<file path="config.mk">
export PLATFORM = asap7
export DESIGN_NAME = uart_tx_queue
export DESIGN_NICKNAME = d
export VERILOG_FILES = /design/src/rtl/uart_tx_queue_pkg.sv /design/src/rtl/uart_fifo_ram.sv /design/src/rtl/uart_tx_queue.sv
export SDC_FILE = /design/constraint.sdc
export NUM_CORES = 1
export LEC_CHECK = 0
export ABC_CLOCK_PERIOD_IN_PS = 1070
export BUFFER_PORTS_ARGS = -buffer_cell BUFx3_ASAP7_75t_R
export CORE_MARGIN = 1.5
export CORE_UTILIZATION = 43
export CORNER = WC
export DETAILED_ROUTE_END_ITERATION = 8
export GPL_ROUTABILITY_DRIVEN = 0
export PLACE_DENSITY = 0.63
export SLEW_MARGIN = 25
export SYNTH_ARGS = -nofsm -noshare
export SYNTH_HDL_FRONTEND = slang
export SYNTH_HIERARCHICAL = 1
export SYNTH_MINIMUM_KEEP_SIZE = 0
export SYNTH_SLANG_ARGS = --single-unit
</file>
<file path="constraint.sdc">
# times in ps, capacitances in fF
create_clock -name clk_i -period 1070 [get_ports clk_i]
set_clock_uncertainty 20 [all_clocks]
set_input_delay 53.5 -clock clk_i [delete_from_list [all_inputs] [get_ports clk_i]]
set_output_delay 53.5 -clock clk_i [all_outputs]
set_load 0.5 [all_outputs]
</file>
<file path="src/rtl/uart_tx_queue_pkg.sv">
// Shared types and defaults for the UART transmit queue.
package uart_tx_queue_pkg;

  localparam int unsigned TXQ_DATABITS_DEF = 8;
  localparam int unsigned TXQ_DEPTH_DEF    = 16;

  // Handshake FSM with uart_send.
  // state   | meaning
  // ST_SYNC | one cycle after reset: copy ack into seq, no pop
  // ST_IDLE | seq==ack, uart_send idle; pop a stored byte if any
  // ST_BUSY | byte in flight, data held; wait for ack to catch up with seq
  typedef enum logic [1:0] {
    ST_SYNC = 2'd0,
    ST_IDLE = 2'd1,
    ST_BUSY = 2'd2
  } txq_state_e;

endpackage

</file>
<file path="src/rtl/uart_fifo_ram.sv">
// Queue storage: one synchronous write port, one asynchronous read port.
module uart_fifo_ram #(
  parameter int unsigned DATABITS = 8,
  parameter int unsigned DEPTH    = 16
) (
  input  logic                       clk_i,
  input  logic                       we_i,
  input  logic [$clog2(DEPTH)-1:0]   waddr_i,
  input  logic [DATABITS-1:0]        wdata_i,
  input  logic [$clog2(DEPTH)-1:0]   raddr_i,
  output logic [DATABITS-1:0]        rdata_o
);

  logic [DATABITS-1:0] mem_q [DEPTH];

  // Store the incoming byte; contents need no reset since level gates every read.
  always_ff @(posedge clk_i) begin
    if (we_i) begin
      mem_q[waddr_i] <= wdata_i;
    end
  end

  assign rdata_o = mem_q[raddr_i];

endmodule

</file>
<file path="src/rtl/uart_tx_queue.sv">
// Byte queue feeding uart_send over its seq/ack toggle handshake.
module uart_tx_queue
  import uart_tx_queue_pkg::*;
#(
  parameter int unsigned DATABITS = TXQ_DATABITS_DEF,
  parameter int unsigned DEPTH    = TXQ_DEPTH_DEF
) (
  input  logic                       clk_i,
  input  logic                       reset_i,
  input  logic [DATABITS-1:0]        wr_data_i,
  input  logic                       wr_en_i,
  output logic                       full_o,
  output logic                       empty_o,
  output logic [$clog2(DEPTH):0]     level_o,
  output logic                       overflow_o,
  input  logic                       flush_i,
  output logic [DATABITS-1:0]        data_o,
  output logic                       seq_o,
  input  logic                       ack_i
);

  localparam int unsigned PW = $clog2(DEPTH);
  localparam int unsigned LW = PW + 1;
  localparam logic [PW-1:0] PTR_ONE  = PW'(1);
  localparam logic [LW-1:0] LVL_ZERO = '0;
  localparam logic [LW-1:0] LVL_FULL = LW'(DEPTH);

  txq_state_e          state_q, state_d;
  logic [PW-1:0]       rd_q, rd_d;
  logic [PW-1:0]       wr_q, wr_d;
  logic [LW-1:0]       level_q, level_d;
  logic                overflow_q, overflow_d;
  logic                seq_q, seq_d;
  logic [DATABITS-1:0] data_q, data_d;

  logic                full;
  logic                wr_accept;
  logic                pop;
  logic [DATABITS-1:0] rd_data;

  // full is taken from the registered level, so a pop on the same edge
  // does not make room for a write that arrives while full.
  assign full      = (level_q == LVL_FULL);
  assign wr_accept = wr_en_i && !full && !flush_i;

  uart_fifo_ram #(
    .DATABITS(DATABITS),
    .DEPTH   (DEPTH)
  ) u_ram (
    .clk_i  (clk_i),
    .we_i   (wr_accept),
    .waddr_i(wr_q),
    .wdata_i(wr_data_i),
    .raddr_i(rd_q),
    .rdata_o(rd_data)
  );

  // Handshake FSM: decides when to pop and launch the next byte.
  always_comb begin
    state_d = state_q;
    seq_d   = seq_q;
    data_d  = data_q;
    pop     = 1'b0;
    case (state_q)
      ST_SYNC: begin
        seq_d   = ack_i;
        state_d = ST_IDLE;
      end
      ST_IDLE: begin
        if ((level_q != LVL_ZERO) && !flush_i) begin
          pop     = 1'b1;
          data_d  = rd_data;
          seq_d   = ~seq_q;
          state_d = ST_BUSY;
        end
      end
      ST_BUSY: begin
        if (ack_i == seq_q) begin
          state_d = ST_IDLE;
        end
      end
      default: begin
        state_d = ST_SYNC;
      end
    endcase
  end

  // Pointer, level and overflow bookkeeping; flush wins over write and pop.
  always_comb begin
    rd_d       = rd_q;
    wr_d       = wr_q;
    level_d    = level_q;
    overflow_d = overflow_q;
    if (wr_en_i && full) begin
      overflow_d = 1'b1;
    end
    if (flush_i) begin
      level_d = LVL_ZERO;
      rd_d    = wr_q;
    end else begin
      if (wr_accept) begin
        wr_d = wr_q + PTR_ONE;
      end
      if (pop) begin
        rd_d = rd_q + PTR_ONE;
      end
      level_d = level_q + LW'(wr_accept) - LW'(pop);
    end
  end

  // State register for the FSM and the queue bookkeeping.
  always_ff @(posedge clk_i or posedge reset_i) begin
    if (reset_i) begin
      state_q    <= ST_SYNC;
      rd_q       <= '0;
      wr_q       <= '0;
      level_q    <= '0;
      overflow_q <= 1'b0;
      seq_q      <= 1'b0;
      data_q     <= '0;
    end else begin
      state_q    <= state_d;
      rd_q       <= rd_d;
      wr_q       <= wr_d;
      level_q    <= level_d;
      overflow_q <= overflow_d;
      seq_q      <= seq_d;
      data_q     <= data_d;
    end
  end

  assign full_o     = full;
  assign empty_o    = (level_q == LVL_ZERO) && (state_q != ST_BUSY);
  assign level_o    = level_q;
  assign overflow_o = overflow_q;
  assign data_o     = data_q;
  assign seq_o      = seq_q;

endmodule
</file>
-- Yosys cells after proc, flatten, opt, wreduce, memory -nomap -nowiden
Memory sizes are Yosys's and may differ from the RTL's. A register that Yosys moved wholly into a read port is not among the register bits.
Cells that the tools add are included.
- register bits: 17
- RAM bits: 128
- memories kept: 1
- $add $sub $neg: 4
- eq/ne operators: 7
- muxes and demuxes: 12
- bitwise logic cells: 2
- reductions and logical operators: 16
- memory list (memory ; depth ; bits a word ; read ports ; clocked after memory_dff ; wr ports ; RTL line ; source):
    u_ram.mem_q ; 16 ; 8 ; 1 ; 1 ; 1 ; uart_fifo_ram.sv:14 ; logic [DATABITS-1:0] mem_q [DEPTH];
- operators by type and width (cell ; count):
    adder 4 x 1 -> 4 bit, second input constant ; 2
    two-way mux 4 bit ; 2
    AND reduction 2 bit ; 4
    inequality test 2 bit, second input constant ; 3
    one-hot mux 2 bit (3 select lines) ; 1
    adder 5 x 1 -> 5 bit ; 1
    == test 5 bit, second input constant ; 1
    logical AND 1 bit ; 5
    logical NOT 5 bit ; 1
    two-way mux 1 bit ; 5
    two-way mux 5 bit ; 1
    nonzero test 5 bit ; 1
    subtractor 5 x 1 -> 5 bit ; 1
    two-way mux 2 bit ; 2
    nonzero test 2 bit ; 2
    == test 2 x 1 -> 1 bit, second input constant ; 1
    == test 2 bit, second input constant ; 1
    logical NOT 1 bit ; 2
    logical NOT 2 bit ; 1
    inverter 1 bit ; 2
    one-hot mux 1 bit (2 select lines) ; 1
    == test 1 bit ; 1

-- Longest topological paths before layout
Gate-level depths: netlist (run 1).
- depth after elaboration: 7
- depth in mapped cells: 12
- mapped depth without buffers: 10

-- Modules after synthesis
The synthesis (run 1) kept the hierarchy.
- by module, submodules not included (module ; times used ; cells an instance ; area an instance (µm²)):
    uart_fifo_ram ; 1 ; 694 ; 91.810
    uart_tx_queue ; 1 ; 143 ; 20.499

-- Worst setup path before layout (run 1)
No wires, ideal clock.
- path kind: flip-flop to flip-flop
- from: register level_q[1], in the netlist level_o[1]
- to: register level_q[4], in the netlist level_o[4]
- arrival: 592.1 ps
- setup slack: 423.9 ps
- cell stages (with the launch flop): 13
- path buffers: 2
- period minus slack after synthesis: 646.1 ps
- cell sequence: DFFASRHQNx1 BUFx4f AND5x2 OR4x1 BUFx2 NAND2x1 AOI21x1 FAx1 AND4x1 INVx1 AND2x2 XNOR2x2 AND2x2
- longest elaborated chain between the ends: 7
- elaborated cells on any way between the ends: 11
- ends and longest elaborated chain (element ; RTL line ; source):
    start, declared ; uart_tx_queue.sv:31 ; logic [LW-1:0] level_q, level_d;
    start signal, assigned ; uart_tx_queue.sv:125 ; level_q <= level_d;
    == test 5 bit ; uart_tx_queue.sv:43 ; assign full = (level_q == LVL_FULL);
    logical NOT 1 bit ; uart_tx_queue.sv:44 ; assign wr_accept = wr_en_i && !full && !flush_i;
    logical AND 1 bit (2 in series) ; uart_tx_queue.sv:44 ;
    adder 5 x 1 -> 5 bit ; uart_tx_queue.sv:107 ; level_d = level_q + LW'(wr_accept) - LW'(pop);
    subtractor 5 x 1 -> 5 bit * ; uart_tx_queue.sv:107 ;
    two-way mux 5 bit * ; uart_tx_queue.sv:97 ; if (flush_i) begin
    via level_d[4] ; uart_tx_queue.sv:31 ;
The timed path passes the listed nets; every way through them passes the cells marked *.
A chain may end at the register's enable or synchronous reset.

-- Worst setup path after layout (run 1)
Ends and elaborated chain as after synthesis.

==> results of run 1 <==
[per-stage QoR]
stage	hold WS (ps)	cell area, sq um
final	5.717	122.7
after floorplan	44.10	113.4
after CTS	0.05178	119.3
after detailed placement	66.49	110.9
after global placement	65.36	110.4
after global routing	1.324	122.7
[area by class of cell]
| class | count | area [sq um] |
|---|---|---|
| repair buffers | 94 | 8.952 |
| flip-flops and latches | 153 | 46.80 |
| tie cells | 25 | 1.094 |
| clock inverters | 9 | 1.254 |
| inverters | 100 | 4.505 |
| fillers | 1314 | 134.5 |
| multi-input cells | 510 | 51.67 |
| clock buffers | 23 | 5.030 |
| well taps | 118 | 3.441 |
[worst min-delay path: cells and delay by family]
kind            cells  cell delay (ps)
compound gates      1               38
buf+inv             3               80
[flip-flops by register name, summed over array words and instances (netlist names)]
name,cells
wr_q,4
seq_o,1
data_o,8
overflow_o,1
level_o,5
u_ram/mem_q,128
state_q,2
rd_q,4
[per-layer routing]
| layer | GRT usage [%] | vias to the layer above |
|---|---|---|
| M7 | 0 | - |
| M6 | 0 | 0 |
| M5 | 1.713 | 0 |
| M4 | 1.410 | 37 |
| M3 | 13.89 | 294 |
| M2 | 17.04 | 4040 |
| M1 | - | 2864 |
[power breakdown]
part	internal [uW]	switching [uW]	total, uW
clock network	81.2	54.9	136
logic	201	140	342
registers	250	48.4	299
total	532	243	777
[repair_timing]
item                      4_1_cts  5_1_grt
hold buffers                   29        2
setup buffers                   0        0
hold endpoints to repair      165        3
[worst max-delay path by stage]
stage,start,end,cells after the start
floorplan,level_o[1],level_o[4],12
global placement,level_o[1],level_o[4],10
detailed placement,level_o[1],level_o[4],10
CTS,level_o[1],level_o[4],10
global route,level_o[1],level_o[4],10
finish,level_o[1],level_o[4],10
[cell usage after synthesis]
master,instances,area share (%)
AND2x2,8,0.62
AND2x4,8,1.0
AND3x1,7,0.55
AND3x2,1,0.091
AND4x1,1,0.091
AND4x2,1,0.10
AND5x1,2,0.21
AND5x2,1,0.26
AO21x1,28,2.2
AO21x2,8,0.73
AO22x1,1,0.12
AOI211x1,2,0.31
AOI21x1,4,0.42
BUFx12f,8,1.9
BUFx2,23,1.5
BUFx3,9,0.70
BUFx4f,1,0.10
BUFx6f,32,4.2
DFFASRHQNx1,25,8.4
DFFHQNx1,128,33
FAx1,1,0.18
INVx1,96,3.7
INVx2,3,0.16
INVx3,1,0.065
NAND2x1,167,13
NOR2x1,36,2.8
NOR3x1,1,0.14
OA211x2,65,6.8
OA21x2,109,9.9
OA22x2,1,0.13
OA33x2,16,2.1
OAI21x1,1,0.10
OR2x2,12,0.93
OR3x1,2,0.16
OR4x1,9,0.82
OR5x1,8,0.83
TIEHIx1,1,0.039
XNOR2x1,2,0.31
XNOR2x2,8,1.1
[kinds of logic after synthesis]
logic type / count (synthesis)
other cells: 1
xor+xnor: 10
fa+ha+maj: 1
compound gates: 235
flops: 153
simple gates: 264
buf+inv: 173
==> out/results.ini, run 1 <==
[run_status]
status = completed

[logic_synthesis]
yosys.area_share.simple_pct = 21.65
synthesis.area_per_instance_sq_um = 0.1342
yosys_warnings = 33
synth_compound_area_share_pct = 22.72
synthAdderAreaFrac_pct = 0.1817
postSynthCellCount = 837
synth-xor-area-share_pct = 1.454
syn_area_sq_um = 112.3
ys_ff_latch = 153
synth_comb_area_leader = compound AO/OA/AOI/OAI gates
ys_seq_area_share_pct = 41.67
ys_types = 39

[grt]
grt_pass1_vias = 6243
grt_remaining_overflow = 0
grt_first_pass_wirelength_um = 3280
grt_max_degree = 70
grt_util_all_layers_pct = 7.001

[floorplan]
die_w_um = 19.16
coreArea_sq_um = 257.2
die-area_sq_um = 367.1
rows = 59
ios = 30
floorplan.initialDensity_pct = 43.67
die_h_um = 19.16

[routing]
avgViaCountPerCell = 7.011
drcViolationCount = 0
wl_per_cell_um = 2.068
wl_m3_um = 1027
ant_nets = 0
initialDrtViolationCount = 163
wl_um = 2134
m4WireLength_um = 110
first_pass_iters = 4
top_layer_used = M5
num_vias = 7235
m2Wirelength_um = 950

[timing]
period_share_pct = 63.62
setup_viol = 0
maxSlewHeadroom_pct = 29.44
min_period_ps = 680.8
clock.fmax_mhz = 1469
finalSetupTns_ps = 0
slew_violations = 0
worstMarginPinSlew_ps = 225.8
grt_setup_unrepaired = no
setup_ws_ps = 389.2
hold_viol = 0

[critical_path]
path_class = flop to flop
cp_slowest_stage_delay_ps = 139
r2r-end = level_o[4]
cp.buffers_inverters = 1
cpMostUsedCell = AND2x2
r2r_cells = 10
end_kind = flop
path_max_fanout = 14
crit_family = simple AND/OR/NAND/NOR gates
crit_chain = AND5x2 -> OR4x1 -> NAND2x1 -> AOI21x1 -> FAx1 -> AND4x1 -> INVx1 -> AND2x2 -> XNOR2x2 -> AND2x2
timing.critical_path.from_type = flop
r2r-start = level_o[1]
worstPathArrival_ps = 759
required_ps = 1148
slowest_stage = DFFASRHQNx1
r2r_slack_ps = 389

[power]
vdd_drop_max_mv = 2.608
power_density_nw_per_um2 = 6327
p_total_uw = 776.6
p_leak_uw = 1.380

[clocking]
cts.sinks = 153
htree_levels = 4
insertion_delay_ps = 129
cts_buffers = 17
ctsResizeCount = 0
clk_pin_slew_worst_paths_ps = 25
cts_tree = built
clockBufferDepth = 2
cts_root_buf = BUFx4

[place]
portBuffers = 29
dp_worst_setup_slack_ps = 390.0
place_inst = 943
hpwl_um = 1345

[finish]
instances_no_fill = 1032
final_cell_mix = 167 x NAND2x1, 128 x DFFHQNx1, 109 x OA21x2, 94 x INVx1, 65 x OA211x2
antenna_cells = 0
syn_to_final_growth_pct = 9.295
drive_gt1_share_pct = 40.48
fin_nets = 915
post-route-util_pct = 47.72
final_common_cell = NAND2x1

[worst_hold_path]
hp-start = wr_data_i[5]
hp-class = input port to flop
holdPathEnd = u_ram/mem_q[15][5]
hold_depth = 4

[job]
cap_violations = 0

Power figures use the tool's default switching activity.
==> inputs of run 2 (changes only) <==
Settings changed: ABC_CLOCK_PERIOD_IN_PS 1070 to 552, PLACE_DENSITY 0.63 to 0.65.
Clock period 1070 ps to 552 ps, I/O delays scaled along.
==> run 2 against run 1 <==
The run now ends with setup timing unresolved. Cell area grew 0.80%. Setup slack worse by 400 ps. Sequential power up 91%. Utilization rose by 0.38 points. Cell count grew 2.0%. Via count rose by 0.17%. First-iteration DRC count is 30% higher. Combinational power up 100%. Wire length fell by 0.37%. Register-to-register slack got worse by 400 ps. Die area unchanged. Critical endpoint unchanged. Largest cell class unchanged.
==> out/results.ini, run 2 (synthesized netlist as in run 1, its figures left out) <==
[clocking]
cts.sinks = 153  ; unchanged
cts_tree = built  ; unchanged
cts_buffers = 17  ; unchanged
clockBufferDepth = 2  ; unchanged
htree_levels = 4  ; unchanged
ctsResizeCount = 0  ; unchanged
clk_pin_slew_worst_paths_ps = 26  ; was 25 ps
cts_root_buf = BUFx4  ; unchanged
insertion_delay_ps = 127  ; was 129 ps

[timing]
slew_violations = 0  ; unchanged
min_period_ps = 567.2  ; was 680.8 ps
setup_ws_ps = -15.23  ; was 389.2 ps
finalSetupTns_ps = -27.45  ; was 0 ps
setup_viol = 2  ; was 0
clock.fmax_mhz = 1763  ; was 1469 MHz
grt_setup_unrepaired = yes  ; was no
hold_viol = 0  ; unchanged
period_share_pct = 102.8  ; was 63.62%
maxSlewHeadroom_pct = 54.39  ; was 29.44%
worstMarginPinSlew_ps = 145.9  ; was 225.8 ps

[finish]
largest-register = u_ram/mem_q  ; unchanged
largest_reg_flops = 128  ; unchanged
drive_gt1_share_pct = 41.82  ; was 40.48%
final_cell_mix = 167 x NAND2x1, 128 x DFFHQNx1, 109 x OA21x2, 94 x INVx1, 65 x OA211x2  ; unchanged
fill_cells = 1311  ; was 1,314
instances_no_fill = 1053  ; was 1,032
fin_nets = 936  ; was 915
antenna_cells = 0  ; unchanged
post-route-util_pct = 48.10  ; was 47.72%
syn_to_final_growth_pct = 10.16  ; was 9.295%
final_common_cell = NAND2x1  ; unchanged

[critical_path]
r2r_cells = 10  ; unchanged
slowest_stage = DFFASRHQNx1  ; unchanged
end_kind = flop  ; unchanged
r2r-start = level_o[3]  ; was level_o[1]
crit_family = simple AND/OR/NAND/NOR gates  ; unchanged
path_max_fanout = 3  ; was 14
r2r_slack_ps = -15  ; was 389 ps
required_ps = 632  ; was 1148 ps
crit_chain = AND4x2 -> NOR2x1 -> OR5x1 -> AOI21x1 -> FAx1 -> BUFx3 -> OR4x1 -> AND2x2 -> XNOR2x2 -> AND2x2  ; was AND5x2 -> OR4x1 -> NAND2x1 -> AOI21x1 -> FAx1 -> AND4x1 -> INVx1 -> AND2x2 -> XNOR2x2 -> AND2x2
cp.buffers_inverters = 1  ; unchanged
cpMostUsedCell = AND2x2  ; unchanged
worstPathArrival_ps = 648  ; was 759 ps
cp_slowest_stage_delay_ps = 101  ; was 139 ps
path_class = flop to flop  ; unchanged
r2r-end = level_o[4]  ; unchanged
timing.critical_path.from_type = flop  ; unchanged

[worst_hold_path]
hp-start = wr_data_i[6]  ; was wr_data_i[5]
holdPathEnd = u_ram/mem_q[2][6]  ; was u_ram/mem_q[15][5]
hold_depth = 4  ; unchanged
hp-class = input port to flop  ; unchanged

[routing]
ant_nets = 0  ; unchanged
wl_per_cell_um = 2.019  ; was 2.068 um
drcViolationCount = 0  ; unchanged
num_vias = 7247  ; was 7,235
initialDrtViolationCount = 212  ; was 163
wl_um = 2126  ; was 2134 um
first_pass_iters = 2  ; was 4
avgViaCountPerCell = 6.882  ; was 7.011

[floorplan]
die_h_um = 19.16  ; unchanged
die-area_sq_um = 367.1  ; unchanged
rows = 59  ; unchanged
die_w_um = 19.16  ; unchanged
ios = 30  ; unchanged
floorplan.initialDensity_pct = 43.67  ; unchanged
coreArea_sq_um = 257.2  ; unchanged

[grt]
grt_first_pass_wirelength_um = 3317  ; was 3280 um
grt_util_all_layers_pct = 7.075  ; was 7.001%
grt_max_degree = 35  ; was 70
grt_pass1_vias = 6472  ; was 6,243
grt_remaining_overflow = 0  ; unchanged

[place]
hpwl_um = 1380  ; was 1345 um
portBuffers = 29  ; unchanged
place_inst = 983  ; was 943

[power]
power_density_nw_per_um2 = 12260  ; was 6327 nW/um^2
vdd_drop_max_mv = 4.096  ; was 2.608 mV
p_leak_uw = 1.396  ; was 1.380 uW

[run_status]
failed_checks = setup timing
status = finished, violations left  ; was completed

[job]
cap_violations = 0  ; unchanged

## run 2: changes by cell type in the layout (fill, tap and decap cells not counted), sizes merged
cell     previous run  this run
BUF               117       138
CKINVDC             2         1
INV               107       108
## run 2: routing by layer
layer,wire length (um),global-route usage (%),part of all wire [%],vias up
M5,42,1.681,2.0,0
M4,116,1.357,5.5,36
M3,1051,14.21,49,266
M1,-,-,-,2907
M7,0,0,0,-
M6,0,0,0,0
M2,916,17.13,43,4038
## run 2: final cells by class
cell class | instances | area (sq um) | area share, %
Clock buffer | 23 | 4.753 | 3.842
Clock inverter | 9 | 1.108 | 0.8956
Inverter | 100 | 4.505 | 3.641
Multi-Input combinational cell | 510 | 51.67 | 41.76
Sequential cell | 153 | 46.80 | 37.83
Tap cell | 118 | 3.441 | 2.781
Tie cell | 25 | 1.094 | 0.8838
Timing Repair Buffer | 115 | 10.35 | 8.367
## run 2: worst register-to-register path, stage by stage, from the launching register on
cell	delay, ps
DFFASRHQNx1	101
AND4x2	64
NOR2x1	20
OR5x1	82
AOI21x1	28
FAx1	35
BUFx3	39
OR4x1	50
AND2x2	32
XNOR2x2	41
AND2x2	28
## run 2: through the flow
| step | hold WS, ps | setup WS (ps) | area (sq um) | total power, uW |
|---|---|---|---|---|
| floorplan | 18.20 | -68.92 | 113.4 | 1183 |
| global placement | 47.24 | -17.49 | 115.1 | 1258 |
| detailed placement | 43.30 | -25.72 | 115.1 | 1260 |
| CTS | 0.2624 | -25.25 | 123.6 | 1520 |
| global route | 1.065 | -31.01 | 123.7 | 1569 |
| finish | 4.689 | -15.23 | 123.7 | 1517 |
## run 2: worst max path at each step
stage               cells past startpoint  slack, ps    endpoint  startpoint
floorplan                              12        -69  level_o[4]  level_o[1]
global placement                       10        -17  level_o[4]  level_o[0]
detailed placement                     10        -26  level_o[4]  level_o[0]
CTS                                    10        -25  level_o[4]  level_o[3]
global route                           10        -31  level_o[4]  level_o[3]
finish                                 10        -15  level_o[4]  level_o[3]
## run 2: repair_timing
item | 4_1_cts | 5_1_grt
hold endpoints to repair | 166 | 1
setup buffers | 3 | 1
endpoints found under the setup margin | 2 | 3
hold buffers | 33 | 1
pin swaps | 6 | 5
## run 2: where the power goes
part / leakage (uW) / internal (uW) / switching [uW] / total, uW
registers: 0.483 / 484 / 87.8 / 572
clock network: 0.114 / 149 / 105 / 254
logic: 0.800 / 405 / 285 / 690
==> inputs of run 3 (changes only) <==
Settings changed: CTS_BUF_LIST set to BUFx4_ASAP7_75t_R BUFx8_ASAP7_75t_R.
==> run 3 against run 2 <==
The run still ends with setup timing unresolved. Clock power fell by 20%. Non-clock buffer count is 1 lower. Via count decreased by 0.30%. Flip-flop and latch count unchanged. Cell count barely moved. Register-to-register slack lost 6 ps. First-iteration DRC count down 17%. Combinational power is essentially flat. Cell area down 0.99%. Die area did not move. Highest routed layer unchanged.
==> out/results.ini, run 3 (synthesized netlist as in run 1, its figures left out) <==
[run_status]
status = finished, violations left  ; unchanged
failed_checks = setup timing  ; unchanged

[grt]
grt_first_pass_wirelength_um = 3306  ; was 3317 um
grt_remaining_overflow = 0  ; unchanged
grt_util_all_layers_pct = 7.049  ; was 7.075%
grt_pass1_vias = 6451  ; was 6,472
grt_max_degree = 35  ; unchanged

[power]
p_total_uw = 1465  ; was 1517 uW
p_leak_uw = 1.365  ; was 1.396 uW
vdd_drop_max_mv = 4.044  ; was 4.096 mV
power_density_nw_per_um2 = 11960  ; was 12,260 nW/um^2

[critical_path]
r2r_cells = 10  ; unchanged
path_max_fanout = 3  ; unchanged
crit_path_start = level_o[3]  ; unchanged
required_ps = 624  ; was 632 ps
r2r-end = level_o[4]  ; unchanged
endpoint = level_o[4]  ; unchanged
worstPathArrival_ps = 646  ; was 648 ps
path_class = flop to flop  ; unchanged
r2r_slack_ps = -21  ; was -15 ps
end_kind = flop  ; unchanged
r2r-start = level_o[3]  ; unchanged
timing.critical_path.from_type = flop  ; unchanged

[finish]
syn_to_final_growth_pct = 9.074  ; was 10.16%
multi_input_area_sq_um = 51.67  ; unchanged
antenna_cells = 0  ; unchanged
final_common_cell = NAND2x1  ; unchanged
final_cell_mix = 167 x NAND2x1, 128 x DFFHQNx1, 109 x OA21x2, 94 x INVx1, 65 x OA211x2  ; unchanged
register_area_sq_um = 46.80  ; unchanged
design_area_sq_um = 122.5  ; was 123.7 sq um
largest-register = u_ram/mem_q  ; unchanged
fill_cells = 1331  ; was 1,311
largest_reg_flops = 128  ; unchanged
drive_gt1_share_pct = 41.76  ; was 41.82%
post-route-util_pct = 47.63  ; was 48.10%
fin_nets = 935  ; was 936

[floorplan]
coreArea_sq_um = 257.2  ; unchanged
die_h_um = 19.16  ; unchanged
ios = 30  ; unchanged
die-area_sq_um = 367.1  ; unchanged
floorplan.initialDensity_pct = 43.67  ; unchanged
die_w_um = 19.16  ; unchanged
rows = 59  ; unchanged

[clocking]
cts.sinks = 153  ; unchanged
clk_pin_slew_worst_paths_ps = 29  ; was 26 ps
clockBufferDepth = 2  ; unchanged
cts_root_buf = BUFx4  ; unchanged
cts_tree = built  ; unchanged
htree_levels = 4  ; unchanged
cts_buffers = 17  ; unchanged
insertion_delay_ps = 118  ; was 127 ps

[routing]
m4WireLength_um = 106  ; was 116 um
num_vias = 7225  ; was 7,247
m2Wirelength_um = 921  ; was 916 um
avgViaCountPerCell = 6.868  ; was 6.882
wl_per_cell_um = 2.003  ; was 2.019 um
first_pass_iters = 4  ; was 2
wl_um = 2107  ; was 2126 um
initialDrtViolationCount = 175  ; was 212
wl_m3_um = 1034  ; was 1051 um
drcViolationCount = 0  ; unchanged
ant_nets = 0  ; unchanged

[timing]
period_share_pct = 103.9  ; was 102.8%
worstMarginPinSlew_ps = 148.4  ; was 145.9 ps
setup_ws_ps = -21.41  ; was -15.23 ps
hold_viol = 0  ; unchanged
min_period_ps = 573.4  ; was 567.2 ps
maxSlewHeadroom_pct = 53.63  ; was 54.39%
grt_setup_unrepaired = yes  ; unchanged
clock.fmax_mhz = 1744  ; was 1763 MHz
slew_violations = 0  ; unchanged
setup_viol = 2  ; unchanged

[worst_hold_path]
hp-class = input port to flop  ; unchanged
hold_depth = 5  ; was 4

[place]
place_area_sq_um = 115.1  ; unchanged
hpwl_um = 1380  ; unchanged
portBuffers = 29  ; unchanged

[job]
cap_violations = 0  ; unchanged

## run 3: worst min path at each step
stage,start,endpoint
2_1_floorplan,wr_en_i,overflow_o
6_report,flush_i,rd_q[1]
3_5_place_dp,reset_i,data_o[5]
3_3_place_gp,wr_en_i,overflow_o
4_1_cts,ack_i,state_q[0]
5_1_grt,flush_i,rd_q[1]
## run 3: cell type report
| type | instances | share of cell area [%] |
|---|---|---|
| Inverter | 100 | 3.678 |
| Tie cell | 25 | 0.8926 |
| Clock buffer | 20 | 2.737 |
| Timing Repair Buffer | 114 | 8.403 |
| Tap cell | 118 | 2.809 |
| Sequential cell | 153 | 38.21 |
| Clock inverter | 12 | 1.095 |
| Multi-Input combinational cell | 510 | 42.18 |
## run 3: routing by layer
| layer | vias to the layer above | global-route usage [%] | share of wire [%] |
|---|---|---|---|
| M1 | 2905 | - | - |
| M2 | 4015 | 17.13 | 44 |
| M3 | 266 | 14.09 | 49 |
| M4 | 39 | 1.177 | 5.0 |
| M5 | 0 | 1.866 | 2.2 |
| M6 | 0 | 0 | 0 |
| M7 | - | 0 | 0 |
## run 3: through the flow
stage / setup slack [ps] / instances / setup TNS [ps] / hold WS (ps)
2_1_floorplan: -68.92 / 861 / -106.9 / 18.20
3_3_place_gp: -17.49 / 983 / -24.31 / 47.24
3_5_place_dp: -25.72 / 983 / -39.46 / 43.30
4_1_cts: -25.57 / 1049 / -32.14 / 0.5403
5_1_grt: -35.06 / 1052 / -66.26 / 1.089
6_report: -21.41 / 1052 / -39.96 / 6.790
## run 3: critical path, cell delays in order (launching register included)
cell         delay [ps]
DFFASRHQNx1         103
AND4x2               64
NOR2x1               20
OR5x1                86
AOI21x1              28
FAx1                 36
BUFx3                40
OR4x1                50
AND2x2               32
XNOR2x2              41
AND2x2               28
## run 3: power by group
part           internal, uW  switching, uW
sequential              483           88.0
clock                   101            102
combinational           405            285
total                   989            475
## run 3: repair_timing
| action | CTS | global route |
|---|---|---|
| resized for setup | 0 | 1 |
| hold endpoints to repair | 166 | 2 |
| setup buffers | 3 | 1 |
| hold buffers | 31 | 2 |
| setup endpoints to repair | 2 | 11 |
| pin swaps | 6 | 5 |
